File: src/rtl/iir_accum_if.sv
// -----------------------------------------------------------------------------
// iir_accum_if
// Bundles the term handshake, the external adder hookup and the sum handshake
// of iir_accum_ctrl.
//
//   term_valid / term_ready / term_data : incoming product terms
//   add_a / add_b / add_result          : shared combinational adder
//   sum_valid / sum_ready / sum_data    : finished sample
//   sum_ovf                             : sticky magnitude overflow of sample
//   term_count                          : terms accepted in current sample
//
// Modports:
//   slave  - the accumulator controller
//   master - the surrounding datapath (multipliers, adder, output register)
// -----------------------------------------------------------------------------
interface iir_accum_if #(
   parameter int WIDTH = 16,
   parameter int TERMS = 5
);
   localparam int CNT_W = $clog2(TERMS + 1);

   logic             term_valid;
   logic             term_ready;
   logic [WIDTH-1:0] term_data;
   logic [WIDTH-1:0] add_a;
   logic [WIDTH-1:0] add_b;
   logic [WIDTH-1:0] add_result;
   logic             sum_valid;
   logic             sum_ready;
   logic [WIDTH-1:0] sum_data;
   logic             sum_ovf;
   logic [CNT_W-1:0] term_count;

   modport slave (
      input  term_valid, term_data, add_result, sum_ready,
      output term_ready, add_a, add_b, sum_valid, sum_data, sum_ovf, term_count
   );

   modport master (
      output term_valid, term_data, add_result, sum_ready,
      input  term_ready, add_a, add_b, sum_valid, sum_data, sum_ovf, term_count
   );
endinterface

File: src/rtl/iir_accum_ctrl.sv
// -----------------------------------------------------------------------------
// iir_accum_ctrl
// Time-shares one external combinational sign-magnitude adder to sum TERMS
// product terms per IIR output sample. One term is accepted per cycle; the
// finished sum is held with a sticky overflow flag until downstream takes it.
//
// Ports:
//   i_clk    - clock, rising edge
//   i_rst_n  - asynchronous active-low reset
//   i_clear  - synchronous abort of the current sample (wins over handshakes)
//   bus      - iir_accum_if.slave: term handshake, adder operands/result,
//              sum handshake, overflow flag and term counter
//
// Number format: bit WIDTH-1 is the sign, bits WIDTH-2:0 the magnitude.
// -----------------------------------------------------------------------------
module iir_accum_ctrl #(
   parameter int WIDTH = 16,
   parameter int TERMS = 5
) (
   input  logic          i_clk,
   input  logic          i_rst_n,
   input  logic          i_clear,
   iir_accum_if.slave    bus
);
   localparam int               CNT_W    = $clog2(TERMS + 1);
   localparam logic [CNT_W-1:0] LAST_IDX = CNT_W'(TERMS - 1);
   localparam logic [CNT_W-1:0] FULL_CNT = CNT_W'(TERMS);

   typedef enum logic {
      ST_ACCEPT = 1'b0,
      ST_HOLD   = 1'b1
   } state_t;

   state_t           r_state;
   logic [WIDTH-1:0] r_acc;
   logic [CNT_W-1:0] r_count;
   logic             r_ovf;

   state_t           w_state_nxt;
   logic [WIDTH-1:0] w_acc_nxt;
   logic [CNT_W-1:0] w_count_nxt;
   logic             w_ovf_nxt;

   // Sign-magnitude negative zero is folded to plain zero on every acc write,
   // so the sum output never shows 1000...0.
   function automatic logic [WIDTH-1:0] fold_neg_zero(input logic [WIDTH-1:0] v);
      if (v == {1'b1, {(WIDTH-1){1'b0}}})
         return '0;
      else
         return v;
   endfunction

   // A same-sign addition whose magnitude came out smaller than the running
   // magnitude has wrapped past the representable range.
   function automatic logic mag_wrapped(input logic [WIDTH-1:0] a,
                                        input logic [WIDTH-1:0] b,
                                        input logic [WIDTH-1:0] r);
      return (a[WIDTH-1] == b[WIDTH-1]) && (r[WIDTH-2:0] < a[WIDTH-2:0]);
   endfunction

   always_ff @(posedge i_clk or negedge i_rst_n) begin
      if (!i_rst_n) begin
         r_state <= ST_ACCEPT;
         r_acc   <= '0;
         r_count <= '0;
         r_ovf   <= 1'b0;
      end else begin
         r_state <= w_state_nxt;
         r_acc   <= w_acc_nxt;
         r_count <= w_count_nxt;
         r_ovf   <= w_ovf_nxt;
      end
   end

   always_comb begin
      w_state_nxt = r_state;
      w_acc_nxt   = r_acc;
      w_count_nxt = r_count;
      w_ovf_nxt   = r_ovf;

      bus.term_ready = 1'b0;
      bus.sum_valid  = 1'b0;
      bus.add_a      = r_acc;
      bus.add_b      = bus.term_data;
      bus.sum_data   = r_acc;
      bus.sum_ovf    = r_ovf;
      bus.term_count = r_count;

      case (r_state)
         ST_ACCEPT: begin
            bus.term_ready = 1'b1;
            if (bus.term_valid) begin
               // First term of a sample loads directly; the adder output is
               // meaningless then because acc still holds the previous sum.
               if (r_count == '0) begin
                  w_acc_nxt = fold_neg_zero(bus.term_data);
                  w_ovf_nxt = 1'b0;
               end else begin
                  w_acc_nxt = fold_neg_zero(bus.add_result);
                  w_ovf_nxt = r_ovf | mag_wrapped(r_acc, bus.term_data, bus.add_result);
               end
               if (r_count == LAST_IDX) begin
                  w_state_nxt = ST_HOLD;
                  w_count_nxt = FULL_CNT;
               end else begin
                  w_count_nxt = r_count + 1'b1;
               end
            end
         end
         ST_HOLD: begin
            bus.sum_valid = 1'b1;
            if (bus.sum_ready) begin
               // acc/ovf stay visible until the next first term overwrites them.
               w_state_nxt = ST_ACCEPT;
               w_count_nxt = '0;
            end
         end
         default: begin
            w_state_nxt = ST_ACCEPT;
         end
      endcase

      // Abort outranks any accept or sum handshake in the same cycle.
      if (i_clear) begin
         w_state_nxt = ST_ACCEPT;
         w_acc_nxt   = '0;
         w_count_nxt = '0;
         w_ovf_nxt   = 1'b0;
      end
   end
endmodule

File: src/flat_wrapper.sv
// flat-port wrapper written by rule: the top's interface ports become plain ports
module iir_accum_ctrl_flat 
#(
   parameter int WIDTH = 16,
   parameter int TERMS = 5
)
  (i_clk, i_rst_n, i_clear, bus_term_valid, bus_term_data, bus_add_result, bus_sum_ready, bus_term_ready, bus_add_a, bus_add_b, bus_sum_valid, bus_sum_data, bus_sum_ovf, bus_term_count);
  iir_accum_if #(.WIDTH(WIDTH), .TERMS(TERMS)) bus_i ();
  input  logic i_clk;
  input  logic i_rst_n;
  input  logic i_clear;
  input wire logic [$bits(bus_i.term_valid)-1:0] bus_term_valid;
  input wire logic [$bits(bus_i.term_data)-1:0] bus_term_data;
  input wire logic [$bits(bus_i.add_result)-1:0] bus_add_result;
  input wire logic [$bits(bus_i.sum_ready)-1:0] bus_sum_ready;
  output wire logic [$bits(bus_i.term_ready)-1:0] bus_term_ready;
  output wire logic [$bits(bus_i.add_a)-1:0] bus_add_a;
  output wire logic [$bits(bus_i.add_b)-1:0] bus_add_b;
  output wire logic [$bits(bus_i.sum_valid)-1:0] bus_sum_valid;
  output wire logic [$bits(bus_i.sum_data)-1:0] bus_sum_data;
  output wire logic [$bits(bus_i.sum_ovf)-1:0] bus_sum_ovf;
  output wire logic [$bits(bus_i.term_count)-1:0] bus_term_count;
  assign bus_i.term_valid = bus_term_valid;
  assign bus_i.term_data = bus_term_data;
  assign bus_i.add_result = bus_add_result;
  assign bus_i.sum_ready = bus_sum_ready;
  assign bus_term_ready = bus_i.term_ready;
  assign bus_add_a = bus_i.add_a;
  assign bus_add_b = bus_i.add_b;
  assign bus_sum_valid = bus_i.sum_valid;
  assign bus_sum_data = bus_i.sum_data;
  assign bus_sum_ovf = bus_i.sum_ovf;
  assign bus_term_count = bus_i.term_count;
  iir_accum_ctrl #(.WIDTH(WIDTH), .TERMS(TERMS)) u_core (.i_clk(i_clk), .i_rst_n(i_rst_n), .i_clear(i_clear), .bus(bus_i));
endmodule
File: config.mk
export PLATFORM = asap7
export DESIGN_NAME = iir_accum_ctrl_flat
export DESIGN_NICKNAME = d
export VERILOG_FILES = /design/src/rtl/iir_accum_if.sv /design/src/rtl/iir_accum_ctrl.sv /design/src/flat_wrapper.sv
export SDC_FILE = /design/constraint.sdc
export NUM_CORES = 1
export LEC_CHECK = 0
export BUFFER_PORTS_ARGS = -buffer_cell BUFx3_ASAP7_75t_R
export CAP_MARGIN = 10
export CORE_UTILIZATION = 40
export CORNER = TC
export CTS_CLUSTER_DIAMETER = 15
export DETAILED_ROUTE_END_ITERATION = 10
export PLACE_DENSITY_LB_ADDON = 0.1
export SLEW_MARGIN = 20
export SYNTH_ARGS = -nofsm -noshare
export SYNTH_HDL_FRONTEND = slang
export SYNTH_SLANG_ARGS = --single-unit
File: constraint.sdc
# times in ps, capacitances in fF
create_clock -name i_clk -period 255 [get_ports i_clk]
set_input_delay 0 -clock i_clk [delete_from_list [all_inputs] [get_ports i_clk]]
set_output_delay 0 -clock i_clk [all_outputs]
set_load 0.5 [all_outputs]
# Word-level counts from Yosys, hierarchy flattened
# Cells that the tools add are included.
# word_totals
register_bits	21
out_inout_bits	54
# classes
n_mux	22
n_lt_le_gt_ge	1
n_addsub	1
n_eq_ne	7
bitwise	2
reduce_logical	5
# op_table
operator	n
two-way mux 16 bit	6
== test 16 bit (second input constant)	2
< comparator 15 bit	1
two-way mux 3 bit	4
two-way mux 1 bit	10
inequality test 3 bit (second input constant)	2
one-hot mux 3 bit (2 select lines)	1
AND reduction 2 bit	2
adder 3 x 1 -> 3 bit (second input constant)	1
== test 3 bit (second input constant)	1
zero test 3 bit	1
inequality test 2 bit (second input constant)	1
one-hot mux 1 bit (2 select lines)	1
nonzero test 2 bit	1
== test 1 bit	1
logical AND 1 bit	1
inverter 1 bit	1
OR 1 bit	1

# Logic depth before layout (Yosys ltp)
# Gate-level depths: netlist (run 1).
# depth
ltp_word	7
ltp_mapped	5

# Worst setup path before layout (run 1)
# OpenSTA, ideal clock, no wires.
# synth_path
path_kind	reg-to-reg
start	register u_core.r_state
end	register u_core.r_ovf (netlist: u_core.bus.sum_ovf)
stages_incl_launch_ff	6
n_path_buf	0
setup_time_ps	23.0
period_less_slack_ps	231.1
t_arrival_ps	208.1
slack_ps	23.9
path_cell_list	DFFASRHQNx1 AOI21x1 OR4x1 AO21x1 AO221x1 AOI21x1
# synth_between
elab_chain_len	2
# synth_rtl
item	line_no	text
start: declaration	iir_accum_ctrl.sv:34	state_t r_state;
start signal: assignment	iir_accum_ctrl.sv:68	r_state <= w_state_nxt;
inequality test 2 bit (no source line)	--	
AND reduction 2 bit (no source line)	--	
end signal: assignment	iir_accum_ctrl.sv:71	r_ovf <= w_ovf_nxt;
end: declaration	iir_accum_ctrl.sv:37	logic r_ovf;
# Every way passes these cells.
# A chain may end at the register's enable or synchronous reset.

# Final worst setup path (run 1)
# layout_path
start	register u_core.r_count[1] (netlist: u_core.bus.term_count[1])
end	register u_core.r_acc[15] (netlist: u_core.bus.add_a[15])
# layout_between
elab_chain_len	5
# layout_rtl
item	line_no	text
start: declaration	iir_accum_ctrl.sv:36	logic [CNT_W-1:0] r_count;
start signal: assignment	iir_accum_ctrl.sv:70	r_count <= w_count_nxt;
zero test 3 bit	iir_accum_ctrl.sv:95	if (r_count == '0) begin
two-way mux 16 bit	iir_accum_ctrl.sv:95	
two-way mux 16 bit	iir_accum_ctrl.sv:92	if (bus.term_valid) begin
two-way mux 16 bit	iir_accum_ctrl.sv:89	case (r_state)
two-way mux 16 bit	iir_accum_ctrl.sv:124	if (i_clear) begin
end signal: assignment	iir_accum_ctrl.sv:69	r_acc <= w_acc_nxt;
end: declaration	iir_accum_ctrl.sv:35	logic [WIDTH-1:0] r_acc;
# Every way passes these cells. The select of a mux whose other input is x is not followed.

==> results of run 1 <==
per-stage QoR:
step                      cell area (um2)  setup WS (ps)
final                                35.1           19.3
after global routing                 35.1           15.3
after CTS                            34.9           19.0
after detailed placement             32.6           22.0
after global placement               32.6           26.3
after floorplan                      25.5           23.9
cell usage in the layout (no fill, tap or decap):
master | synthesis | routed
OR4x1_ASAP7_75t_R | 5 | 5
OA22x2_ASAP7_75t_R | 1 | 1
AOI22x1_ASAP7_75t_R | 1 | 1
BUFx3_ASAP7_75t_R | 0 | 93
AO21x2_ASAP7_75t_R | 1 | 1
AO221x1_ASAP7_75t_R | 2 | 2
OR3x1_ASAP7_75t_R | 3 | 3
OR5x1_ASAP7_75t_R | 2 | 2
NAND2x2_ASAP7_75t_R | 1 | 1
AND4x1_ASAP7_75t_R | 1 | 1
AO21x1_ASAP7_75t_R | 19 | 19
AO211x2_ASAP7_75t_R | 1 | 1
AO22x1_ASAP7_75t_R | 20 | 20
OR2x2_ASAP7_75t_R | 3 | 3
BUFx2_ASAP7_75t_R | 36 | 34
OA21x2_ASAP7_75t_R | 4 | 4
AOI21x1_ASAP7_75t_R | 3 | 3
AO32x1_ASAP7_75t_R | 1 | 1
INVx1_ASAP7_75t_R | 25 | 25
XOR2x2_ASAP7_75t_R | 6 | 6
AO31x2_ASAP7_75t_R | 1 | 1
DFFASRHQNx1_ASAP7_75t_R | 21 | 21
OR4x2_ASAP7_75t_R | 2 | 2
AND3x4_ASAP7_75t_R | 1 | 1
MAJx2_ASAP7_75t_R | 3 | 3
XNOR2x2_ASAP7_75t_R | 2 | 2
OA211x2_ASAP7_75t_R | 6 | 6
NOR2x1_ASAP7_75t_R | 1 | 1
AND2x2_ASAP7_75t_R | 20 | 20
AND3x1_ASAP7_75t_R | 1 | 1
TIEHIx1_ASAP7_75t_R | 1 | 21
AND2x4_ASAP7_75t_R | 2 | 2
power by group:
| part | switching, W | internal, W |
|---|---|---|
| Clock | 0.0000311 | 0.0000161 |
| Sequential | 0.00000778 | 0.0000730 |
| Combinational | 0.0000535 | 0.0000835 |
| Total | 0.0000923 | 0.000173 |
state kept, by name (all words and copies together), names as in the netlist:
name and count:
u_core.bus.add_a 16, u_core.bus.sum_ovf 1, u_core.bus.term_count 3, u_core.r_state 1
Yosys cell counts, types with 2 or more instances:
| library cell | count | share of area (%) |
|---|---|---|
| OR4x1_ASAP7_75t_R | 5 | 2.1 |
| DFFASRHQNx1_ASAP7_75t_R | 21 | 32 |
| OR5x1_ASAP7_75t_R | 2 | 0.95 |
| AO22x1_ASAP7_75t_R | 20 | 11 |
| MAJx2_ASAP7_75t_R | 3 | 1.6 |
| AOI21x1_ASAP7_75t_R | 3 | 1.4 |
| INVx1_ASAP7_75t_R | 25 | 4.4 |
| XOR2x2_ASAP7_75t_R | 6 | 3.9 |
| XNOR2x2_ASAP7_75t_R | 2 | 1.3 |
| OR2x2_ASAP7_75t_R | 3 | 1.1 |
| OA211x2_ASAP7_75t_R | 6 | 2.8 |
| OA21x2_ASAP7_75t_R | 4 | 1.7 |
| AND2x2_ASAP7_75t_R | 20 | 7.1 |
| AO221x1_ASAP7_75t_R | 2 | 1.2 |
| OR3x1_ASAP7_75t_R | 3 | 1.1 |
| AND2x4_ASAP7_75t_R | 2 | 1.2 |
| AO21x1_ASAP7_75t_R | 19 | 6.8 |
| OR4x2_ASAP7_75t_R | 2 | 0.95 |
| BUFx2_ASAP7_75t_R | 36 | 11 |
per-layer routing:
metal	up-vias	share of wire (%)	track usage, %	wire length, um
M1	852	-	-	-
M2	1189	38	17.9	245
M3	152	46	16.7	301
M4	59	9.0	2.66	59
M5	0	7.0	3.69	46
M6	0	0	0	0
M7	-	0	0	0
worst min-delay path by stage:
stage                      from                    to  cells after the start
2_1_floorplan           i_rst_n   u_core.bus.add_a[0]                      0
3_3_place_gp            i_rst_n  u_core.bus.add_a[12]                      1
3_5_place_dp            i_rst_n  u_core.bus.add_a[12]                      1
4_1_cts        bus_term_data[3]   u_core.bus.add_a[3]                      4
5_1_grt        bus_term_data[6]   u_core.bus.add_a[6]                      4
6_report       bus_term_data[6]   u_core.bus.add_a[6]                      4
area by class of cell:
cell class / count / area (um2) / share of cell area (%)
clock buffers: 4 / 0.292 / 0.831
well taps: 56 / 1.63 / 4.66
repair buffers: 123 / 10.3 / 29.4
tie cells: 21 / 0.919 / 2.62
multi-input cells: 113 / 12.9 / 36.7
inverters: 25 / 1.09 / 3.12
flip-flops and latches: 21 / 7.96 / 22.7
what timing repair did:
| item | in CTS | in global routing |
|---|---|---|
| hold buffers | 28 | 2 |
| endpoints found under the hold margin | 41 | 2 |
| setup buffers | 0 | 0 |
cells by family after synthesis:
group | synth area share (%)
flip-flops | 32.4
AO/OA/AOI/OAI | 28.5
other | 0.178
adder cells (fa/ha/maj) | 1.60
XOR/XNOR | 5.22
buffers and inverters | 15.1
AND/OR/NAND/NOR | 17.0
worst min-delay path, cell delays in order:
cell and delay (ps):
BUFx3_ASAP7_75t_R 15, AND2x2_ASAP7_75t_R 19, AO21x1_ASAP7_75t_R 16, AO22x1_ASAP7_75t_R 19
==> flow_summary.toml, run 1 <==
[route]
route.detailed.drc = 0
vias_per_cell = 6.20
vias = 2252
detailedRoute.firstIterationViolations = 23
final_antenna_net_count = 0
drt_pre_antenna_iters = 3
post_drt_wl_per_cell_um = 1.80
wl_um = 653

[sta]
fin_setup_tns_ps = 0
setup_repair_after_global_routing_missed_its_margin = "no"
report.final.setup_viol = 0
timing.max_slew.rel_slack_pct = 69.4
hold_violations = 0
worst_clock_skew_ps = 3.84
finalCritPeriodShare_pct = 92.4
worstMarginPinSlew_ps = 97.9
fmax_mhz = 4240
final.min_clock_period_ps = 236
timing.final.max_slew_violations = 0
finalHoldWorstSlack_ps = 0.160

[floorplan]
die_footprint_um2 = 96.8
core_area_um2 = 58.8
initial_core_util_pct = 41.8
die_height_um = 9.84
pin_count = 91
fp.dieW_um = 9.84
fp-row-count = 28

[clocking]
post_cts.resized_instances = 0
latest_clock_arrival_within_the_worst_skew_pair_ps = 48
tritoncts_clock_tree = "done"
number_of_buffers_on_the_longest_clock_path = 2
cts-root-buf = "BUFx2_ASAP7_75t_R"
clkSlewWorstSetupHoldPaths_ps = 37
clock_sinks = 21
cts_inserted_buffers = 3
htree_levels = 1

[power]
report.power.total_w = 0.000265
power_leakage_nw = 28.7
power_per_cell_area_nw_per_um2 = 7550
irDropWorstVdd_v = 0.00185

[yosys]
synth_seq_area_share_pct = 32.4
synth-seq-cells = 21
synth_flop_cell = "DFFASRHQNx1_ASAP7_75t_R"
post_synthesis_area_per_instance_um2 = 0.125
yosysWarningCount = 1
async_reset_ff_share_pct = 100
netlist_instances = 196
synth.lib_cells_used.distinct = 31
synthesis.area_um2 = 24.6

[layout]
layout.filler_cells = 350
diodes = 0
utilization_pct = 59.7
layout.cells.non_filler = 363
drive_above_1_share_pct = 59.0
final_net_count = 345
area_growth_pct = 42.7

[global_route]
grt_use_total_pct = 8.39
grt_pass1_wl_um = 1050
number_of_global_route_vias_before_repair = 2186
maximum_number_of_pins_on_one_net_before_global_route_repair = 22
grt_overflow = 0

[flow_run]
max_cap_violations = 0

[setup_path]
critPathMaxStageDelay_ps = 80
worstPathBufferInverterCount = 0
crit_chain = "AND2x4, NAND2x2, OA211x2, OA21x2, AO21x2"
worstSetupPathDepth = 5
worst-endpoint-required_ps = 302
setup.worst_path.start = "u_core.bus.term_count[1]"
critical_path.reg2reg.startpoint = "u_core.bus.term_count[1]"
setup.worst_path.end = "u_core.bus.add_a[15]"
path_max_fanout = 16
setup.worst_path.class = "flop to flop"
cpLargestDelayFamily = "compound AO/OA/AOI/OAI gates"
r2r_slack_ps = 19
crit_path_start_kind = "flop"
cp_slowest_cell = "DFFASRHQNx1_ASAP7_75t_R"
timing.critical_path.arrival_ps = 283
reg2reg_to = "u_core.bus.add_a[15]"
worst_setup_path_end_kind = "flop"
timing.reg2reg.worst_path_depth = 5

[outcome]
status = "finished, final reports clean"

[place]
dp.cells = 329
place.gp.congestion = 0.546
dp_hpwl_um = 510
numPortBuffers = 90

[hold_path]
hold_path.class = "input pin to flop"
No activity file was read; power rests on OpenSTA's default activity.
==> run 2: changes to the inputs <==
--- a/config.mk
+++ b/config.mk
@@ -5,6 +5,7 @@
 export SDC_FILE = /design/constraint.sdc
 export NUM_CORES = 1
 export LEC_CHECK = 0
+export ABC_AREA = 1
 export BUFFER_PORTS_ARGS = -buffer_cell BUFx3_ASAP7_75t_R
 export CAP_MARGIN = 10
 export CORE_UTILIZATION = 40
==> flow_summary.toml, run 2 <==
[yosys]
yosysWarningCount = 1
synth_top_area_cell = "DFFASRHQNx1_ASAP7_75t_R"
synth.cells.most_frequent = "33 x BUFx2_ASAP7_75t_R, 23 x OR4x1_ASAP7_75t_R, 22 x INVx1_ASAP7_75t_R, 21 x DFFASRHQNx1_ASAP7_75t_R, 16 x AO21x1_ASAP7_75t_R"
synth_flop_cell = "DFFASRHQNx1_ASAP7_75t_R"
netlist_instances = 218
synth-seq-cells = 21
synthDominantCellAreaShare_pct = 29.9
synthesis.area_um2 = 26.7
async_reset_ff_share_pct = 100
synth.lib_cells_used.distinct = 37
post_synthesis_area_per_instance_um2 = 0.122
top_cells_by_area_in_the_synthesized_netlist = "DFFASRHQNx1_ASAP7_75t_R 30%, BUFx2_ASAP7_75t_R 9.0%, OR4x1_ASAP7_75t_R 8.8%"
leading_cell_type_by_number_of_instances_after_synthesis = "BUFx2_ASAP7_75t_R"
synth_seq_area_share_pct = 29.9

[route]
vias_per_cell = 6.48
final_antenna_net_count = 0
wl_um = 695
drt_pre_antenna_iters = 4
post_drt_wl_per_cell_um = 1.83
detailedRoute.firstIterationViolations = 54
route.detailed.drc = 0
vias = 2456

[floorplan]
pin_count = 91
fp-row-count = 29
fp.dieW_um = 10.2
die_height_um = 10.2
core_area_um2 = 63.4
initial_core_util_pct = 42.0
die_footprint_um2 = 103

[clocking]
clock_sinks = 21
cts-root-buf = "BUFx2_ASAP7_75t_R"
clkSlewWorstSetupHoldPaths_ps = 40
htree_levels = 1
cts_inserted_buffers = 3
number_of_buffers_on_the_longest_clock_path = 2
latest_clock_arrival_within_the_worst_skew_pair_ps = 49
tritoncts_clock_tree = "done"

[setup_path]
r2r_slack_ps = 30
timing.critical_path.arrival_ps = 226
worst-endpoint-required_ps = 255
worstPathBufferInverterCount = 2
crit_chain = "INVx4, BUFx3"
path_max_fanout = 18
critPathMaxStageDelay_ps = 105
setup.worst_path.class = "flop to output port"
crit_path_start_kind = "flop"
worst_setup_path_end_kind = "output port"
cp_slowest_cell = "DFFASRHQNx1_ASAP7_75t_R"
cpLargestDelayFamily = "flip-flops"

[global_route]
grt_overflow = 0
grt_pass1_wl_um = 1080
top_usage_layer = "M2"
gr-usage-m4_pct = 2.22
grt_use_m2_pct = 18.0
use_m3_pct = 16.2
grt_use_total_pct = 8.33
maximum_number_of_pins_on_one_net_before_global_route_repair = 22
number_of_global_route_vias_before_repair = 2365

[sta]
report.final.setup_viol = 0
setup_repair_after_global_routing_missed_its_margin = "no"
finalCritPeriodShare_pct = 88.5
fmax_mhz = 4430
timing.final.max_slew_violations = 0
fin_setup_tns_ps = 0
finalHoldWorstSlack_ps = -0.269
final.min_clock_period_ps = 226
worstMarginPinSlew_ps = 99.1
worst_clock_skew_ps = 4.95
hold_violations = 1
timing.max_slew.rel_slack_pct = 69.0

[layout]
layout_common_cells = "92 x BUFx3_ASAP7_75t_R, 30 x BUFx2_ASAP7_75t_R, 23 x OR4x1_ASAP7_75t_R"
final_area_um2 = 36.2
drive_above_1_share_pct = 47.0
diodes = 0
area_growth_pct = 35.8
largest_register_ffs = 16
final_net_count = 359
mostFrequentLayoutCell = "BUFx3_ASAP7_75t_R"

[power]
p_comb_share_pct = 49.9
irDropWorstVdd_v = 0.00212
power.switching_fraction_pct = 37.3
share_clk_of_total_power_pct = 20.3
power_per_cell_area_nw_per_um2 = 8270
internal-power_w = 0.000188
p_switching_w = 0.000112
power_leakage_nw = 28.5
seqPwrFrac_pct = 29.8

[outcome]
status = "finished, violations left"
failed_checks = "negative hold slack"

[flow_run]
max_cap_violations = 0

[place]
place.gp.congestion = 0.541
dp_hpwl_um = 536
numPortBuffers = 90
detailed_place.area_um2 = 33.8

[hold_path]
hold_path.class = "input pin to asynchronous set/reset pin"
-- run 2: cell count changes after synthesis, sizes merged, moves of 3 or more --
cell and delta:
NAND2 +12, BUF +4, NOR2 +8, OAI21 +9
AOI21 +6, AND2 -19, OR4 +16, AO22 -19
AO32 +14, INV +3, OA211 -6
-- run 2: repair_timing --
item,4_1_cts,5_1_grt
hold buffers,27,0
hold endpoints to repair,42,0
setup buffers,0,0
resized for setup,0,0
-- run 2: kinds of logic after synthesis --
| group | share of synthesized area, % |
|---|---|
| compound gates | 24.7 |
| xor+xnor | 4.92 |
| fa+ha+maj | 0.985 |
| buf+inv | 18.3 |
| flops | 29.9 |
| other cells | 0.164 |
| simple gates | 21.1 |
-- run 2: per-layer routing --
layer / vias to the layer above / routed length [um]
M4: 67 / 74
M2: 1267 / 236
M7: - / 0
M3: 204 / 327
M5: 0 / 57
M1: 918 / -
M6: 0 / 0
-- run 2: worst min-delay path, stage by stage --
cell	delay (ps)
BUFx2_ASAP7_75t_R	13
BUFx2_ASAP7_75t_R	16
BUFx3_ASAP7_75t_R	14
BUFx2_ASAP7_75t_R	47
-- run 2: area by class of cell --
type                            instances  area, um2
Fill cell                             381       27.2
Clock buffer                            4      0.423
Tap cell                               58       1.69
Tie cell                               21      0.919
Timing Repair Buffer                  119       10.0
Inverter                               28       1.41
Sequential cell                        21       7.96
Multi-Input combinational cell        128       13.8
-- run 2: stage by stage --
| stage | util [%] | total power [W] | cells | hold slack [ps] | worst slack, ps |
|---|---|---|---|---|---|
| 2_1_floorplan | - | 0.000190 | 238 | -21.2 | 45.8 |
| 3_3_place_gp | 53.3 | 0.000234 | 348 | 7.90 | 38.5 |
| 3_5_place_dp | 53.3 | 0.000234 | 348 | 8.85 | 36.1 |
| 4_1_cts | 57.1 | 0.000300 | 379 | 0.0661 | 30.6 |
| 5_1_grt | 57.1 | 0.000310 | 379 | 1.03 | 22.3 |
| 6_report | 57.1 | 0.000299 | 379 | -0.269 | 29.3 |
-- run 2: path summary, 6_finish.rpt --
kind,from,to,cells after the start
max reg2reg,u_core.r_state,u_core.bus.add_a[15],6
max,u_core.bus.term_count[2],bus_term_count[2],2
min reg2reg,u_core.bus.sum_ovf,u_core.bus.sum_ovf,1
min,i_rst_n,u_core.bus.add_a[1],4
max in group asynchronous,i_rst_n,u_core.bus.add_a[10],4
min in group i_clk,bus_sum_ready,u_core.bus.term_count[1],5
-- run 2: power groups by stage --
stage	registers, W	logic (W)	clock network (W)
2_1_floorplan	0.0000900	0.0000997	0
3_3_place_gp	0.0000916	0.000142	0
6_report	0.0000892	0.000150	0.0000607
5_1_grt	0.0000899	0.000157	0.0000635
4_1_cts	0.0000892	0.000150	0.0000612
3_5_place_dp	0.0000917	0.000143	0
